$ cat src/rtl/note_spawner.sv
// note_spawner: beat-driven rhythm note generator with a FWFT note queue.
//
// Ports:
//   clk, reset_n              clock; asynchronous active-low reset
//   start, stop, beat         one-cycle control pulses
//   difficulty[1:0]           note density select (threshold 4/8/12/16)
//   rnd[9:0]                  current LFSR word
//   rnd_en                    LFSR advance strobe (beat while running)
//   note_lanes[LANES-1:0]     head-of-queue lane pattern (0 when empty)
//   note_valid / note_ready   queue output handshake
//   busy                      FSM not in IDLE
//   overflow                  sticky: a hit was dropped on a full queue
//   note_count[9:0]           notes pushed since start, saturating
//
// Optional feature: define NOTE_SPAWNER_DOUBLE_EN to allow double notes at
// difficulty 3 when rnd[5] is set (second lane chosen by rnd[3:2]).
module note_spawner #(
    parameter int LANES      = 4,
    parameter int FIFO_DEPTH = 8,
    parameter int GAP_MIN    = 1
) (
    input  logic             clk,
    input  logic             reset_n,
    input  logic             start,
    input  logic             stop,
    input  logic             beat,
    input  logic [1:0]       difficulty,
    input  logic [9:0]       rnd,
    output logic             rnd_en,
    output logic [LANES-1:0] note_lanes,
    output logic             note_valid,
    input  logic             note_ready,
    output logic             busy,
    output logic             overflow,
    output logic [9:0]       note_count
);
    localparam int AW = $clog2(FIFO_DEPTH);
    localparam int RW = GAP_MIN > 0 ? $clog2(GAP_MIN + 1) : 1;

    typedef enum logic [1:0] {IDLE, RUN, DRAIN} state_t;

    state_t           state_q, state_d;
    logic [LANES-1:0] mem_q [FIFO_DEPTH];
    logic [AW-1:0]    wr_q, rd_q;
    logic [AW:0]      cnt_q, cnt_d;
    logic [RW-1:0]    rest_q, rest_d;
    logic             ovf_q, ovf_d;
    logic [9:0]       count_q, count_d;
    logic [4:0]       thr;
    logic [LANES-1:0] pattern;
    logic             run_beat, start_run, hit, push, pop, full;

    assign start_run = state_q == IDLE && start;
    assign run_beat  = state_q == RUN && beat;
    assign thr       = {1'b0, difficulty, 2'b00} + 5'd4;
    assign hit       = run_beat && rest_q == '0 && {1'b0, rnd[9:6]} < thr;
    assign full      = cnt_q == (AW+1)'(FIFO_DEPTH);
    assign pop       = note_valid && note_ready;
    // A full queue still takes a hit when the head leaves in the same cycle.
    assign push      = hit && (!full || pop);

`ifdef NOTE_SPAWNER_DOUBLE_EN
    assign pattern = (LANES'(1) << rnd[1:0]) |
                     ((difficulty == 2'd3 && rnd[5]) ? LANES'(1) << rnd[3:2] : '0);
`else
    assign pattern = LANES'(1) << rnd[1:0];
`endif

    always_ff @(posedge clk or negedge reset_n) begin
        if (!reset_n) state_q <= IDLE;
        else          state_q <= state_d;
    end

    // DRAIN exits on the edge that removes the last entry, so busy drops
    // the cycle right after the final pop.
    always_comb begin
        state_d = state_q == IDLE ? (start ? RUN : IDLE) :
                  state_q == RUN  ? (stop ? DRAIN : RUN) :
                                    (cnt_d == '0 ? IDLE : DRAIN);
    end

    always_comb begin
        busy       = state_q != IDLE;
        rnd_en     = run_beat;
        note_valid = cnt_q != '0;
        note_lanes = note_valid ? mem_q[rd_q] : '0;
        overflow   = ovf_q;
        note_count = count_q;
    end

    always_comb begin
        cnt_d   = cnt_q + (AW+1)'(push) - (AW+1)'(pop);
        rest_d  = start_run ? '0 :
                  hit ? RW'(GAP_MIN) :
                  (run_beat && rest_q != '0) ? rest_q - RW'(1) : rest_q;
        ovf_d   = start_run ? 1'b0 : ovf_q | (hit && !push);
        count_d = start_run ? '0 :
                  (push && count_q != 10'h3FF) ? count_q + 10'd1 : count_q;
    end

    always_ff @(posedge clk or negedge reset_n) begin
        if (!reset_n) begin
            wr_q    <= '0;
            rd_q    <= '0;
            cnt_q   <= '0;
            rest_q  <= '0;
            ovf_q   <= 1'b0;
            count_q <= '0;
        end else begin
            wr_q    <= wr_q + AW'(push);
            rd_q    <= rd_q + AW'(pop);
            cnt_q   <= cnt_d;
            rest_q  <= rest_d;
            ovf_q   <= ovf_d;
            count_q <= count_d;
        end
    end

    always_ff @(posedge clk) begin
        if (push) mem_q[wr_q] <= pattern;
    end
endmodule

$ cat config.mk
export PLATFORM = ihp-sg13g2
export DESIGN_NAME = note_spawner
export DESIGN_NICKNAME = d
export VERILOG_FILES = /design/src/rtl/note_spawner.sv
export SDC_FILE = /design/constraint.sdc
export NUM_CORES = 1
export LEC_CHECK = 0
export BUFFER_PORTS_ARGS = -buffer_cell sg13g2_buf_4
export CAP_MARGIN = 20
export CORE_UTILIZATION = 41
export DETAILED_ROUTE_END_ITERATION = 12
export GPL_TIMING_DRIVEN = 0
export HOLD_SLACK_MARGIN = 0.1
export PLACE_DENSITY = 0.69
export RECOVER_POWER = 50
export SYNTH_ARGS = -nofsm -noshare
export SYNTH_HDL_FRONTEND = slang
export SYNTH_SLANG_ARGS = --single-unit
$ cat constraint.sdc
create_clock -name clk -period 1.49 [get_ports clk]
set_input_delay 0.149 -clock clk [delete_from_list [all_inputs] [get_ports clk]]
set_output_delay 0.149 -clock clk [all_outputs]
set_load 0.005 [all_outputs]
== After elaboration in Yosys (flattened, before gate mapping) ==
Memory sizes are Yosys's and may differ from the RTL's.
Cells that the tools add are included.
Cells by class
  shift operators: 1
  eq/ne operators: 3
  $lt $le $gt $ge: 1
  reductions and logical operators: 18
  mux-type cells: 14
  bitwise logic cells: 2
  add/sub/neg operators: 7
Operators by type and width (count)
  2-to-1 mux 10 bit: 2
  adder 10 x 1 -> 10 bit, second input constant: 1
  != test 10 bit, second input constant: 1
  logical AND 1 bit: 9
  2-to-1 mux 2 bit: 4
  2-to-1 mux 1 bit: 7
  adder 3 x 1 -> 3 bit: 2
  adder 4 x 3 -> 5 bit, second input constant: 1
  < comparator 4 x 5 -> 1 bit: 1
  adder 4 x 1 -> 4 bit: 1
  equality test 4 bit, second input constant: 1
  logical NOT 4 bit: 1
  2-to-1 mux 4 bit: 1
  nonzero test 2 bit: 2
  nonzero test 4 bit: 1
  left shift 1 x 2 -> 4 bit, first input constant: 1
  subtractor 4 x 1 -> 4 bit: 1
  nonzero test 3 bit: 1
  equality test 2 x 1 -> 1 bit, second input constant: 1
  logical NOT 1 bit: 2
  logical NOT 2 bit: 1
  logical OR 1 bit: 1
  inverter 1 bit: 1
  OR 1 bit: 1
  subtractor 1 bit, second input constant: 1
Storage, ports and cells
  memory bits (writable): 32
  logic and storage cells: 54
  memories kept: 1
  flip-flop bits (word level): 24
  input bits: 18
  output and inout bits: 18
Memory list
  mem_q: depth 8, bits a word 4, rd ports 1, clocked after Yosys merged registers in 0, wr ports 1, RTL line 43  | logic [LANES-1:0] mem_q [FIFO_DEPTH];

== Depth between registers and ports, before layout ==
Gate-level depths: netlist (run 1).
  depth in word-level cells: 11
  mapped depth: 8
  mapped depth without buffers: 6

== Least setup slack after synthesis (run 1) ==
No wires, ideal clock.
  path kind: register -> register
  start point: reg state_q[0]
  end point: mem mem_q[3][1]
  buffers on the path: 0
  library setup time: 0.122 ns
  required time: 1.368 ns
  data arrival time: 1.267 ns
  period minus slack after synthesis: 1.389 ns
  slack: 0.101 ns
  cell stages (with the launch flop): 7
  path through: dfrbpq_1 nand3b_1 or2_1 nor4_2 nand3_1 nor2_2 mux2_1
On the way
  word-level cells in the longest chain between the ends: 7
RTL lines
  start, declared: RTL line 42  | state_t state_q, state_d;
  start signal, assigned: RTL line 71  | else state_q <= state_d;
  equality test 2 x 1 -> 1 bit: RTL line 54  | assign run_beat = state_q == RUN && beat;
  logical AND 1 bit: RTL line 54
  logical AND 1 bit (2 in series): RTL line 56  | assign hit = run_beat && rest_q == '0 && {1'b0, rnd[9:6]} < thr;
  logical AND 1 bit: RTL line 60  | assign push = hit && (!full || pop);
  2-to-1 mux 1 bit: RTL line 120  | if (push) mem_q[wr_q] <= pattern;
  2-to-1 mux 1 bit (not written as such): RTL line 120
  end, declared: RTL line 43
Every way passes these cells.

== Worst setup path in the final report (run 1) ==
  start point: reg state_q[0]
  end point: mem mem_q[7][3]
Same word-level chain as after synthesis.

==> results of run 1 <==
kinds of logic after synthesis:
group | after synthesis | synth area share, %
buffers and inverters | 22 | 2.766
AO/OA/AOI/OAI | 25 | 4.948
multiplexers | 41 | 18.12
other | 1 | 0.1456
AND/OR/NAND/NOR | 80 | 14.92
flip-flops | 56 | 55.02
XOR/XNOR | 14 | 4.076
per-stage QoR:
step | cells | setup TNS, ns | power [uW] | hold WS (ns) | area [sq um]
finish | 336 | 0 | 4743 | 0.1688 | 6129
global placement | 299 | -4.368 | 4099 | 0.2750 | 5632
CTS | 328 | -0.0001013 | 4717 | 0.1617 | 6022
floorplan | 270 | 0 | 3760 | 0.2307 | 5211
detailed placement | 311 | -5.617 | 4157 | 0.2843 | 5719
global route | 336 | -0.08901 | 4961 | 0.1685 | 6129
critical path: stages, from the launching register on:
cell,delay [ns]
dfrbpq_2,0.22
nand3b_1,0.11
or2_1,0.15
nor4_2,0.18
buf_4,0.17
buf_1,0.08
nand4_1,0.11
buf_4,0.13
mux2_1,0.13
sequential cells by signal (all words and copies together), names as in the netlist:
signal / count
cnt_q: 4
mem_q: 32
note_count: 10
overflow: 1
rd_q: 3
rest_q: 1
state_q: 2
wr_q: 3
layer usage:
metal / GRT usage (%) / part of all wire, % / vias to the layer above
Metal1: - / - / 1059
Metal2: 14.61 / 58 / 885
Metal3: 8.247 / 41 / 26
Metal5: 0 / 0 / -
Metal4: 0 / 1.0 / 0
cell usage in the layout, fill, tap and decap left out, types with 2 or more instances in the layout:
master and n:
dfrbpq_1 52, mux2_1 33, tiehi 32, buf_4 31
buf_1 24, a21oi_1 17, nor2_1 16, inv_1 14
xnor2_1 12, dlygate4sd2_1 12, nand2_1 10, nand2b_1 8
mux4_1 8, nor2b_1 7, nand3_1 7, nor3_1 6
nand4_1 5, nor4_2 4, dfrbpq_2 4, buf_8 4
o21ai_1 3, and2_1 3, nor4_1 3, or4_1 2
a21o_1 2, xor2_1 2, nor2_2 2, a221oi_1 2
dlygate4sd3_1 2
final cells by class:
type,count,area (sq um),share of cell area [%]
plain buffers,6,43.55,0.7105
inverters,14,76.20,1.243
flip-flops and latches,56,2751,44.88
repair buffers,59,760.2,12.40
multi-input cells,160,2136,34.84
clock buffers,9,130.6,2.131
tie cells,32,232.2,3.789
path summary, 6_finish.rpt:
check / start / end / slack (ns) / depth (start not counted)
max: state_q[0] / mem_q[7][3] / 0.1 / 8
min: note_ready / rd_q[0] / 0.17 / 3
max reg2reg: state_q[0] / mem_q[7][3] / 0.1 / 8
min reg2reg: state_q[1] / state_q[0] / 0.27 / 1
max in group asynchronous: reset_n / overflow / 0.87 / 3
min in group asynchronous: reset_n / note_count[8] / 0.46 / 3
timing repair:
action / CTS / global route
pin swaps: 8 / 7
gates resized for setup: 12 / 9
endpoints found under the setup margin: 48 / 29
setup buffers: 6 / 10
endpoints found under the hold margin: 4 / 0
hold buffers: 2 / 0
power groups by stage:
stage / sequential (uW) / clock [uW] / combinational (uW)
4_1_cts: 2860 / 546 / 1310
2_1_floorplan: 2830 / 0 / 931
5_1_grt: 2910 / 597 / 1460
6_report: 2870 / 530 / 1340
3_5_place_dp: 2890 / 0 / 1270
3_3_place_gp: 2870 / 0 / 1220
==> results_dict.tcl, run 1 <==
set metrics [dict create \
    finalCritPeriodShare_pct 93.60 \
    seq_area_frac_synth_pct 55.02 \
    yosysUniqueCellTypes 30 \
    grt_max_degree 9 \
    die_area_sq_mm 0.02110 \
    required_ns 1.61 \
    die_h_um 145.3 \
    clockPowerShare_pct 11.2 \
    first_pass_iters 4 \
    yosysMostFrequentCell "dfrbpq_1" \
    hold_viol_final 0 \
    ys_ff_latch 56 \
    grt_overflow_total 0 \
    clkSinkCount 56 \
    nets 356 \
    wl_metal4_um 85 \
    core_region_area_sq_mm 0.01163 \
    nFillCells 632 \
    ios 36 \
    setup_viol 0 \
    path_max_fanout 8 \
    power.switching_uw 1049 \
    cts.htree.levels 3 \
    p_int_uw 3694 \
    port_buffers 29 \
    metal2_length_mm 4.845 \
    tap_cells 0 \
    synthTopCellsByArea "dfrbpq_1 (55%), mux2_1 (12%), mux4_1 (6.1%), xnor2_1 (3.5%), a21oi_1 (3.1%)" \
    ir_drop_mv 5.998 \
    arrival_ns 1.51 \
    area_delta_synth_final_pct 22.93 \
    first_iter_violations 121 \
    utilization_pct 52.68 \
    vias 1970 \
    relSlewSlack_pct 85.00 \
    path_clk_slew_ns 0.05 \
    syn_area_sq_mm 0.004986 \
    yosysWarnings 1 \
    yosysTopAreaCellShare_pct 55.02 \
    drive_above_1_share_pct 14.58 \
    cts_buffer_depth 2 \
    wl_mm 8.329 \
    numCtsBuffers 9 \
    synth_flop_cell "dfrbpq_1" \
    fmax_mhz 717.0 \
    period_minus_slack_ns 1.395 \
    clock_latency_ns 0.24 \
    crit_type "register to register" \
    rows 28 \
    seqPwrFrac_pct 60.6 \
    cts_tree "built" \
    slew_viol_final 0 \
    cellPowerDensity_mw_per_mm2 773.9 \
    place_ws_ns -0.2866 \
    hold_path_class "input pin to register" \
    viasPerCell 5.863 \
    setup_ws_ns 0.09537 \
    fanout_violations 0 \
    grt_pass1_wl_mm 13.25 \
    grt_usage_pct 5.514 \
    gp_congestion 0.4622 \
    antenna_found_initial 0 \
    diodes 0 \
    skew_ns 0.005221 \
    avgSynthCellArea_sq_um 20.86 \
    grt_pass1_vias 2070 \
    wl_metal3_mm 3.398 \
    wl_per_cell_um 24.79 \
    max_cap_violations 0 \
    switching_share_pct 22.11 \
    leakage_uw 0.3783 \
    yosysTopAreaCell "dfrbpq_1" \
    synth_common_cells "dfrbpq_1 (56), mux2_1 (33), a21oi_1 (17), nor2_1 (17), inv_1 (14)" \
    endpoint_kind "register" \
    critPathLaunchType "register" \
    ant_nets 0 \
    p_comb_share_pct 28.3 \
    cts-root-buf "buf_4" \
    drc 0 \
    start_util_pct 42.86 \
    fp.dieW_um 145.3 \
    status "complete, no violations" \
    tightest_slew_ns 0.3760 \
    dp_hpwl_mm 5.926 \
    synthCells 239 \
]
(Power assumes the default switching activity.)
==> run 2: changes to the inputs <==
--- a/config.mk
+++ b/config.mk
@@ -6,12 +6,12 @@
 export NUM_CORES = 1
 export LEC_CHECK = 0
 export BUFFER_PORTS_ARGS = -buffer_cell sg13g2_buf_4
-export CAP_MARGIN = 20
+export CAP_MARGIN = 40
 export CORE_UTILIZATION = 41
 export DETAILED_ROUTE_END_ITERATION = 12
 export GPL_TIMING_DRIVEN = 0
 export HOLD_SLACK_MARGIN = 0.1
-export PLACE_DENSITY = 0.69
+export PLACE_DENSITY = 0.67
 export RECOVER_POWER = 50
 export SYNTH_ARGS = -nofsm -noshare
 export SYNTH_HDL_FRONTEND = slang
==> constraint.sdc (replaced) <==
create_clock -name clk -period 1.64 [get_ports clk]
set_input_delay 0 -clock clk [delete_from_list [all_inputs] [get_ports clk]]
set_output_delay 0 -clock clk [all_outputs]
set_load 0.005 [all_outputs]
==> results_dict.tcl, run 2 (synthesis gave the netlist of run 1 again) <==
set metrics [dict create \
    path_clk_slew_ns 0.05 \
    critPathLaunchType "register" \
    fin_cells 331 \
    grt_overflow_total 0 \
    crit_chain "nand3b_1, or2_1, or4_1, buf_2, buf_2, nor2_2, nand3_1, buf_4, mux2_1" \
    cts_buffer_depth 2 \
    endpoint_kind "register" \
    grt_usage_pct 5.462 \
    required_ns 1.76 \
    die_h_um 145.3 \
    relSlewSlack_pct 83.11 \
    slew_viol_final 0 \
    wl_metal4_um 131 \
    rsz0062_at_grt "false" \
    min_path_cells 3 \
    power.total_uw 4252 \
    cellPowerDensity_mw_per_mm2 703.4 \
    viasPerCell 5.728 \
    ant_nets 0 \
    vias 1896 \
    fanout_violations 0 \
    tap_cells 0 \
    critPathBufInv 3 \
    period_minus_slack_ns 1.528 \
    ir_drop_mv 5.333 \
    cts_tree "built" \
    worstRegToRegCells 9 \
    final_common_cell "dfrbpq_1" \
    cpMostUsedCell "buf_2" \
    first_iter_violations 119 \
    critical_path.top_delay_family "simple AND/OR/NAND/NOR gates" \
    start_util_pct 42.86 \
    dp_hpwl_mm 6.043 \
    finalCritPeriodShare_pct 93.15 \
    arrival_ns 1.64 \
    hold_viol_final 0 \
    largest_reg_flops 32 \
    gp_congestion 0.4622 \
    path_depth 9 \
    max_cap_violations 0 \
    hold_path_class "input pin to register" \
    critPathSlowestCell "dfrbpq_1" \
    grt_max_degree 9 \
    wl_per_cell_um 24.68 \
    nets 351 \
    drive_above_1_share_pct 12.69 \
    leakage_uw 0.3766 \
    ios 36 \
    wl_mm 8.169 \
    layout_common_cells "dfrbpq_1 (55), mux2_1 (33), tiehi (32)" \
    top_register "mem_q" \
    drc 0 \
    metal2_length_mm 4.726 \
    diodes 0 \
    clkSinkCount 56 \
    path_max_fanout 8 \
    antenna_found_initial 0 \
    utilization_pct 51.97 \
    tns_ns 0 \
    grt_pass1_wl_mm 13.00 \
    die_area_sq_mm 0.02110 \
    setup_viol 0 \
    dpl.cell_count 311 \
    core_region_area_sq_mm 0.01163 \
    grt_pass1_vias 2044 \
    numCtsBuffers 9 \
    cts.htree.levels 3 \
    port_buffers 29 \
    skew_ns 0.005541 \
    fmax_mhz 654.6 \
    fp.dieW_um 145.3 \
    max_stage_delay_ns 0.21 \
    tightest_slew_ns 0.4235 \
    r2r_slack_ns 0.11 \
    status "complete, no violations" \
    rows 28 \
    first_pass_iters 4 \
    whs_ns 0.1148 \
    area_delta_synth_final_pct 21.25 \
    wl_metal3_mm 3.311 \
    crit_type "register to register" \
    clock_latency_ns 0.23 \
    cts-root-buf "buf_4" \
]
==> run 2: changes by cell type in the layout (fill, tap and decap cells not counted), sizes merged <==
cell / change
dlygate4sd3: +2
dlygate4sd2: +3
buf: -10
==> run 2: layout make-up <==
cell class | count | area [sq um]
Tie cell | 32 | 232.2
Multi-Input combinational cell | 160 | 2136
Clock buffer | 9 | 130.6
Inverter | 14 | 76.20
Sequential cell | 56 | 2745
Fill cell | 654 | 5588
Buffer | 8 | 61.69
Timing Repair Buffer | 52 | 664.1
==> run 2: layer usage <==
layer   vias up  global-route usage [%]  part of all wire (%)
Metal1     1053                       -                     -
Metal2      824                   14.43                    58
Metal3       19                   8.132                    41
Metal4        0                 0.08720                   1.6
Metal5        -                       0                     0
==> run 2: timing repair <==
| action | CTS | global route |
|---|---|---|
| pin swaps | 4 | 4 |
| endpoints found under the setup margin | 22 | 26 |
| gates cloned | 0 | 0 |
| hold buffers | 4 | 0 |
| gates resized for setup | 3 | 8 |
| setup buffers | 4 | 3 |
| hold endpoints to repair | 12 | 0 |
==> run 2: metrics by stage <==
step | area [sq um] | setup WS, ns
after floorplan | 5211 | 0.2507
after global placement | 5632 | -0.1104
after detailed placement | 5719 | -0.1317
after CTS | 5991 | 0.01677
after global routing | 6046 | 0.005714
final | 6046 | 0.1124
==> run 2: path summary, 6_finish.rpt <==
path                            start             to
max                        state_q[1]    mem_q[5][2]
min                            rnd[0]    mem_q[5][0]
max reg2reg                state_q[1]    mem_q[5][2]
min reg2reg                  overflow       overflow
max in group asynchronous     reset_n       overflow
min in group asynchronous     reset_n  note_count[8]
==> run 2: worst min-delay path: cells and delay by family <==
kind | cells | cell delay (ns)
AND/OR/NAND/NOR | 1 | 0.11
buffers and inverters | 1 | 0.07
multiplexers | 1 | 0.14
==> run 2: power breakdown <==
group	total, uW	internal (uW)	switching [uW]
sequential	2600	2430	167
clock	481	203	278
combinational	1170	682	492
total	4250	3320	937
